===== src/rtl/uart_pkg.sv =====
// Shared UART definitions: FSM state encoding and default payload width,
// used by both the transmitter and the receiver.
package uart_pkg;

  localparam int UART_DATA_WIDTH = 8;

  typedef enum logic [2:0] {
    IDLE   = 3'd0,
    START  = 3'd1,
    DATA   = 3'd2,
    PARITY = 3'd3,
    STOP   = 3'd4
  } uart_state_e;

  // Bit counter width; kept at least 1 so a 1-bit payload still has a counter.
  function automatic int cnt_width(input int data_width);
    return (data_width > 1) ? $clog2(data_width) : 1;
  endfunction

endpackage


===== src/rtl/parity_calc.sv =====
// Parity of a payload word: XOR-reduction, inverted when odd parity is selected.
module parity_calc #(
  parameter int DATA_WIDTH = 8
) (
  input  logic [DATA_WIDTH-1:0] data,
  input  logic                  odd,
  output logic                  parity
);

  assign parity = (^data) ^ odd;

endmodule


===== src/rtl/uart_tx.sv =====
// UART transmitter: one frame bit per CLK cycle, start / data LSB-first /
// optional parity / stop. TX_OUT and Busy come straight from flops.
module uart_tx
  import uart_pkg::*;
#(
  parameter int DATA_WIDTH = UART_DATA_WIDTH
) (
  input  logic                  CLK,
  input  logic                  RST,
  input  logic [DATA_WIDTH-1:0] P_DATA,
  input  logic                  Data_Valid,
  input  logic                  PAR_EN,
  input  logic                  PAR_TYP,
  output logic                  TX_OUT,
  output logic                  Busy,
  output uart_state_e           dbg_state
);

  localparam int CNT_W = cnt_width(DATA_WIDTH);
  localparam logic [CNT_W-1:0] LAST_BIT = CNT_W'(DATA_WIDTH - 1);

  uart_state_e           state_q, state_d;
  logic [CNT_W-1:0]      bit_cnt_q, bit_cnt_d;
  logic [DATA_WIDTH-1:0] data_q, data_d;
  logic                  par_en_q, par_en_d;
  logic                  par_typ_q, par_typ_d;
  logic                  tx_q, tx_d;
  logic                  busy_q, busy_d;
  logic                  parity_bit;

  parity_calc #(
    .DATA_WIDTH(DATA_WIDTH)
  ) u_parity (
    .data  (data_q),
    .odd   (par_typ_q),
    .parity(parity_bit)
  );

  // State register, together with the counter, latched frame and output flops.
  always_ff @(posedge CLK or negedge RST) begin
    if (!RST) begin
      state_q   <= IDLE;
      bit_cnt_q <= '0;
      data_q    <= '0;
      par_en_q  <= 1'b0;
      par_typ_q <= 1'b0;
      tx_q      <= 1'b1;
      busy_q    <= 1'b0;
    end else begin
      state_q   <= state_d;
      bit_cnt_q <= bit_cnt_d;
      data_q    <= data_d;
      par_en_q  <= par_en_d;
      par_typ_q <= par_typ_d;
      tx_q      <= tx_d;
      busy_q    <= busy_d;
    end
  end

  // Next state; the frame fields are only captured on acceptance in IDLE.
  always_comb begin
    state_d   = state_q;
    bit_cnt_d = bit_cnt_q;
    data_d    = data_q;
    par_en_d  = par_en_q;
    par_typ_d = par_typ_q;
    case (state_q)
      IDLE: begin
        if (Data_Valid) begin
          state_d   = START;
          data_d    = P_DATA;
          par_en_d  = PAR_EN;
          par_typ_d = PAR_TYP;
        end
      end
      START: begin
        state_d   = DATA;
        bit_cnt_d = '0;
      end
      DATA: begin
        if (bit_cnt_q == LAST_BIT) begin
          bit_cnt_d = '0;
          state_d   = par_en_q ? PARITY : STOP;
        end else begin
          bit_cnt_d = bit_cnt_q + 1'b1;
        end
      end
      PARITY:  state_d = STOP;
      STOP:    state_d = IDLE;
      default: state_d = IDLE;
    endcase
  end

  // Outputs are decoded from the upcoming state so the flops present the
  // bit of the state being entered, keeping start-bit latency at one edge.
  always_comb begin
    tx_d   = 1'b1;
    busy_d = 1'b1;
    case (state_d)
      IDLE: begin
        tx_d   = 1'b1;
        busy_d = 1'b0;
      end
      START:   tx_d = 1'b0;
      DATA:    tx_d = data_q[bit_cnt_d];
      PARITY:  tx_d = parity_bit;
      STOP:    tx_d = 1'b1;
      default: begin
        tx_d   = 1'b1;
        busy_d = 1'b0;
      end
    endcase
  end

  assign TX_OUT    = tx_q;
  assign Busy      = busy_q;
  assign dbg_state = state_q;

endmodule


===== config.mk =====
export PLATFORM = asap7
export DESIGN_NAME = uart_tx
export DESIGN_NICKNAME = d
export VERILOG_FILES = /design/src/rtl/uart_pkg.sv /design/src/rtl/parity_calc.sv /design/src/rtl/uart_tx.sv
export SDC_FILE = /design/constraint.sdc
export NUM_CORES = 1
export LEC_CHECK = 0
export ABC_AREA = 1
export BUFFER_PORTS_ARGS = -buffer_cell BUFx2_ASAP7_75t_R
export CORE_MARGIN = 2
export CORE_UTILIZATION = 51
export CORNER = BC
export CTS_CLUSTER_SIZE = 8
export DETAILED_ROUTE_END_ITERATION = 7
export PLACE_DENSITY = 0.76
export SYNTH_ARGS = -nofsm -noshare
export SYNTH_HDL_FRONTEND = slang
export SYNTH_SLANG_ARGS = --single-unit

===== constraint.sdc =====
# times in ps, capacitances in fF
create_clock -name CLK -period 180 [get_ports CLK]
set_clock_uncertainty 15 [all_clocks]
set_input_delay 27 -clock CLK [delete_from_list [all_inputs] [get_ports CLK]]
set_output_delay 27 -clock CLK [all_outputs]
set_load 1 [all_outputs]

==> metrics, run 1 <==
gr busiest metal M3; PnR worst setup slack -16.06 ps; maxcap violations 0; area share of fa/ha/maj cells after synthesis 0%; DR DRC count 0; area delta synth->final 40.07%; Compound-Gate Fraction of Synth Area 20.38%; Synthesis Warnings 1; Layout Utilization 76.57%; net switching power 0.5714 mW; Gate power share 71.3%; Startpoint Class flop; cts bufs inserted 3; Post-CTS Resized 0; Rows 20; RSZ-0062 raised after global routing yes; via count 1,228; crit path capture type flop; GR Util M3 8.521%; vias per cell 5.339; DIE WIDTH 9.728 µm; worst hold path class in -> reg; Layout Nets 204; clock latency on the worst-skew pair 33 ps; simple-gate share of the synthesized area 19.43%; failing checks negative setup slack; xor and xnor area share after synthesis 11.59%; Fmax 5100 MHz; Post-Syn Area 16.74 µm²; internal power 0.8129 mW; fin crit share 108.9%; Worst R2R Setup Slack -16 ps; antenna cells 0; Reg power frac 21.8%; die area 94.63 µm²; drt pass-1 iters 3; # IOs 18; final setup fails 1; Final Max Slew Viols 0; CTS tree built; status finished, violations left; cell total after placement 201; Synth Instances 112; Seq/Total Area, Yosys 40.77%; Tot Pwr 1.384 mW; share of layout cells above drive strength 1 47.89%; Root Driver BUFx2; clock power share 6.8%; synthesized flop and latch total 18; Core Area 30.62 µm²; Avg WL per Cell 1.387 µm; Initial Util 54.67%; VDD IR-drop max 29.73 mV; Total GRT Usage 3.957%; CTS H-tree depth 1; GPL Wtd Cong 0.4809; post-route ant nets 0; Post-Route WL 319 µm; sw frac 41.28%; PortBufs 17; GRT M2 Usage 7.407%; standby leakage power 12.53 nW; min Tclk post-route 196.1 ps; final std cells w/o fill 230; WHS 1.355 ps; Die Y 9.728 µm; DRT iter0 DRCs 12; Syn Area/Cell 0.1494 µm²; Design Area, Final 23.44 µm²; Fin. Hold Viols 0; Reg clk slew, reported paths 23 ps; Final HPWL DP 243.9 µm; M4 global-route usage 1.457%; vias in the first global route 1,202; crit path max fanout 2; main combinational cell family by area after synthesis compound AO/OA/AOI/OAI gates; first-pass GRT wire length 503 µm; DP Area 21.20 µm²; Synth cell types 26; pwr dens 59,050 nW/µm²; Sink Count 18; largest net degree at the start of global routing 18; Rel. slew slack 81.56%; CP required 186 ps; grt ovf 0; critical path type reg -> reg; Critical Path AT 202 ps; Max Buffers Root-to-Sink 2; Slew @ Worst Pin 59.00 ps
[cell type report]
type	count	area, µm²
Inverter	14	0.7144
Tap cell	40	1.166
Sequential cell	18	6.823
Clock buffer	4	0.3937
Multi-Input combinational cell	74	8.602
Timing Repair Buffer	62	4.957
Tie cell	18	0.7873
Fill cell	156	7.173
[cells by family after synthesis]
kind of cell | Yosys count
compound gates | 32
xor+xnor | 12
buf+inv | 19
flops | 18
other cells | 1
simple gates | 30
[timing repair]
item | CTS | global route
hold endpoints to repair | 28 | 8
setup buffers | 2 | 0
pin swaps | 0 | 4
hold buffers | 15 | 8
endpoints found under the setup margin | 1 | 2
[cells in the mapped netlist]
| cell type | count | area share, % |
|---|---|---|
| OR3x1 | 1 | 0.52 |
| BUFx2 | 2 | 0.87 |
| OAI21x1 | 7 | 4.9 |
| OA21x2 | 2 | 1.2 |
| NOR2x2 | 2 | 1.7 |
| TIEHIx1 | 1 | 0.26 |
| AOI22x1 | 1 | 0.87 |
| NOR2x1 | 15 | 7.8 |
| INVx1 | 10 | 2.6 |
| AO21x1 | 11 | 5.7 |
| XOR2x2 | 9 | 8.6 |
| INVx2 | 2 | 0.70 |
| AND4x1 | 1 | 0.61 |
| DFFASRHQNx1 | 18 | 41 |
| XNOR2x2 | 2 | 1.9 |
| AOI21x1 | 11 | 7.7 |
| INVx3 | 1 | 0.44 |
| NAND3x1 | 2 | 1.9 |
| BUFx4f | 1 | 0.70 |
| NAND2x1 | 3 | 1.6 |
| NAND2x2 | 4 | 3.5 |
| INVx4 | 1 | 0.52 |
| OR2x6 | 1 | 1.0 |
| XOR2x1 | 1 | 1.0 |
| AND4x2 | 1 | 0.70 |
| BUFx6f | 2 | 1.7 |
[cell usage in the layout, fill, tap and decap left out, types with 3 or more instances in the layout]
cell type / instances
BUFx2: 43
BUFx3: 20
DFFASRHQNx1: 18
TIEHIx1: 18
NOR2x1: 15
AO21x1: 11
AOI21x1: 11
INVx1: 10
XOR2x2: 9
OAI21x1: 7
NAND2x2: 4
NAND2x1: 3
[metrics by stage]
step           TNS (ps)  setup slack [ps]
2_1_floorplan    -20.31            -20.31
3_3_place_gp     -12.84            -12.84
3_5_place_dp     -13.66            -13.66
4_1_cts          -14.50            -14.50
5_1_grt          -19.54            -18.84
6_report         -16.06            -16.06
[registers in the layout, summed over array words and instances, names as in the netlist]
register	flops
par_typ_q	1
bit_cnt_q	3
par_en_q	1
data_q	8
TX_OUT	1
Busy	1
dbg_state	3
[critical path, stage by stage (launching register included)]
cell and delay [ps]:
DFFASRHQNx1 49, XNOR2x2 28, XOR2x2 24, XOR2x2 24, XOR2x2 24, AOI21x1 11
NAND2x2 8
[power by group through the flow]
stage	Combinational, mW	Clock, mW	Sequential [mW]
after global routing	1.03	0.100	0.307
after global placement	0.949	0	0.308
after detailed placement	0.960	0	0.309
after floorplan	0.766	0	0.342
after CTS	0.986	0.0954	0.303
final	0.988	0.0946	0.302
[path summary, 6_finish.rpt]
| kind | endpoint | startpoint | cells after the start |
|---|---|---|---|
| worst max-delay path | TX_OUT$_DFF_PN1_ | data_q[2]$_DFFE_PN0P_ | 6 |
| worst min-delay path | data_q[0]$_DFFE_PN0P_ | P_DATA[0] | 3 |
| worst max register to register | TX_OUT$_DFF_PN1_ | data_q[2]$_DFFE_PN0P_ | 6 |
| worst min register to register | par_en_q$_DFFE_PN0P_ | par_en_q$_DFFE_PN0P_ | 2 |
| max in group asynchronous | bit_cnt_q[2]$_DFF_PN0_ | RST | 5 |
| min in group asynchronous | TX_OUT$_DFF_PN1_ | RST | 5 |
[routing by layer]
metal | wire [µm] | vias to the layer above | part of all wire, %
M1 | - | 491 | -
M2 | 100 | 673 | 31
M3 | 171 | 49 | 54
M4 | 27 | 15 | 8.5
M5 | 19 | 0 | 6.0
M6 | 0 | 0 | 0
M7 | 0 | - | 0
(Power assumes the default switching activity.)
==> run 2: changes to the inputs <==
--- a/config.mk
+++ b/config.mk
@@ -7,12 +7,13 @@
 export LEC_CHECK = 0
 export ABC_AREA = 1
 export BUFFER_PORTS_ARGS = -buffer_cell BUFx2_ASAP7_75t_R
+export CORE_ASPECT_RATIO = 0.6
 export CORE_MARGIN = 2
-export CORE_UTILIZATION = 51
+export CORE_UTILIZATION = 60
 export CORNER = BC
 export CTS_CLUSTER_SIZE = 8
 export DETAILED_ROUTE_END_ITERATION = 7
-export PLACE_DENSITY = 0.76
+export PLACE_DENSITY = 0.84
 export SYNTH_ARGS = -nofsm -noshare
 export SYNTH_HDL_FRONTEND = slang
 export SYNTH_SLANG_ARGS = --single-unit
==> constraint.sdc (replaced) <==
# times in ps, capacitances in fF
create_clock -name CLK -period 230 [get_ports CLK]
set_clock_uncertainty 15 [all_clocks]
set_input_delay 34.5 -clock CLK [delete_from_list [all_inputs] [get_ports CLK]]
set_output_delay 34.5 -clock CLK [all_outputs]
set_load 1 [all_outputs]
==> metrics, run 2 (synthesis gave the netlist of run 1 again) <==
sw frac 43.91%; Total GRT Usage 4.339%; DIE WIDTH 10.82 µm; cell total after placement 172; GRT M2 Usage 10.35%; RSZ-0062 raised after global routing no; Layout Nets 173; internal power 0.5378 mW; area delta synth->final 21.08%; final setup fails 0; Rel. slew slack 81.43%; DP Worst Slack 27.22 ps; fin crit share 90.12%; gr busiest metal M2; crit path max fanout 5; WHS 1.122 ps; min Tclk post-route 207.3 ps; Initial Util 65.60%; Post-CTS Setup Inserts 0; GPL Wtd Cong 0.5176; drt pass-1 iters 2; post-route ant nets 0; cts bufs inserted 3; # IOs 18; Design Area, Final 20.27 µm²; standby leakage power 10.17 nW; Avg WL per Cell 1.548 µm; most common cell after layout, fill and taps aside BUFx2; via count 1,092; crit path capture type flop; maxcap violations 0; most frequent cells in the layout BUFx2, DFFASRHQNx1, TIEHIx1; status finished, final reports clean; largest net degree at the start of global routing 19; Slew @ Worst Pin 59.43 ps; critical path type reg -> reg; Reg power frac 28.3%; DRT iter0 DRCs 17; vias in the first global route 971; GR Util M3 7.690%; Fin. Hold Viols 0; max reg flops 8; Max Buffers Root-to-Sink 2; Rows 14; PnR worst setup slack 22.72 ps; net switching power 0.4210 mW; VDD IR-drop max 8.535 mV; largest reg by FF count data_q; antenna cells 0; worst hold path class in -> async; M4 global-route usage 2.215%; clock latency on the worst-skew pair 34 ps; vias per cell 5.871; grt ovf 0; pwr dens 47,310 nW/µm²; Fill cells 133; Startpoint Class flop; Sink Count 18; Final HPWL DP 235.1 µm; Reg clk slew, reported paths 22 ps; Die Y 8.091 µm; CTS H-tree depth 1; Setup TNS 0 ps; Critical Path AT 213 ps; Root Driver BUFx2; Gate power share 66.2%; share of layout cells above drive strength 1 37.34%; CTS tree built; DP Area 19.25 µm²; Fmax 4824 MHz; Post-Route WL 288 µm; first-pass GRT wire length 476 µm; Layout Utilization 79.43%; final std cells w/o fill 186; Tot Pwr 0.9589 mW; die area 87.53 µm²; Core Area 25.52 µm²; Final Max Slew Viols 0; CP required 236 ps; DR DRC count 0; clock power share 5.6%; PortBufs 17
[run 2: power by group through the flow]
| stage | Sequential (mW) | Clock, mW | Combinational, mW |
|---|---|---|---|
| 4_1_cts | 0.272 | 0.0537 | 0.636 |
| 3_3_place_gp | 0.274 | 0 | 0.623 |
| 2_1_floorplan | 0.267 | 0 | 0.599 |
| 3_5_place_dp | 0.275 | 0 | 0.631 |
| 5_1_grt | 0.276 | 0.0578 | 0.659 |
| 6_report | 0.271 | 0.0533 | 0.635 |
[run 2: critical path: stages, from the launching register on]
cell and delay, ps:
DFFASRHQNx1 63, NOR2x2 22, NAND2x2 17, INVx3 10, AND4x1 19, OR2x6 22
NOR2x2 7, OAI21x1 11, NAND2x2 8
[run 2: layout make-up]
cell class | instances | area (µm²) | share of cell area (%)
Clock buffer | 3 | 0.2187 | 1.079
Inverter | 14 | 0.7144 | 3.525
Multi-Input combinational cell | 74 | 8.602 | 42.45
Timing Repair Buffer | 31 | 2.304 | 11.37
Tap cell | 28 | 0.8165 | 4.029
Sequential cell | 18 | 6.823 | 33.67
Tie cell | 18 | 0.7873 | 3.885
[run 2: path summary, 6_finish.rpt]
path / from / end / slack, ps / cells past startpoint
min in group CLK: P_DATA[2] / data_q[2]$_DFFE_PN0P_ / 8 / 3
max reg2reg: dbg_state[1]$_DFF_PN0_ / TX_OUT$_DFF_PN1_ / 23 / 8
min reg2reg: bit_cnt_q[1]$_DFF_PN0_ / bit_cnt_q[1]$_DFF_PN0_ / 39 / 1
max: dbg_state[1]$_DFF_PN0_ / TX_OUT$_DFF_PN1_ / 23 / 8
min: RST / data_q[6]$_DFFE_PN0P_ / 1 / 2
max in group asynchronous: RST / TX_OUT$_DFF_PN1_ / 169 / 2
[run 2: repair_timing]
action	CTS	global route
gates resized for setup	0	0
hold buffers	11	0
endpoints found under the hold margin	28	0
[run 2: layer usage]
layer / routed length, µm / share of wire [%]
M6: 0 / 0
M5: 8 / 2.8
M7: 0 / 0
M3: 128 / 44
M2: 112 / 39
M4: 38 / 13
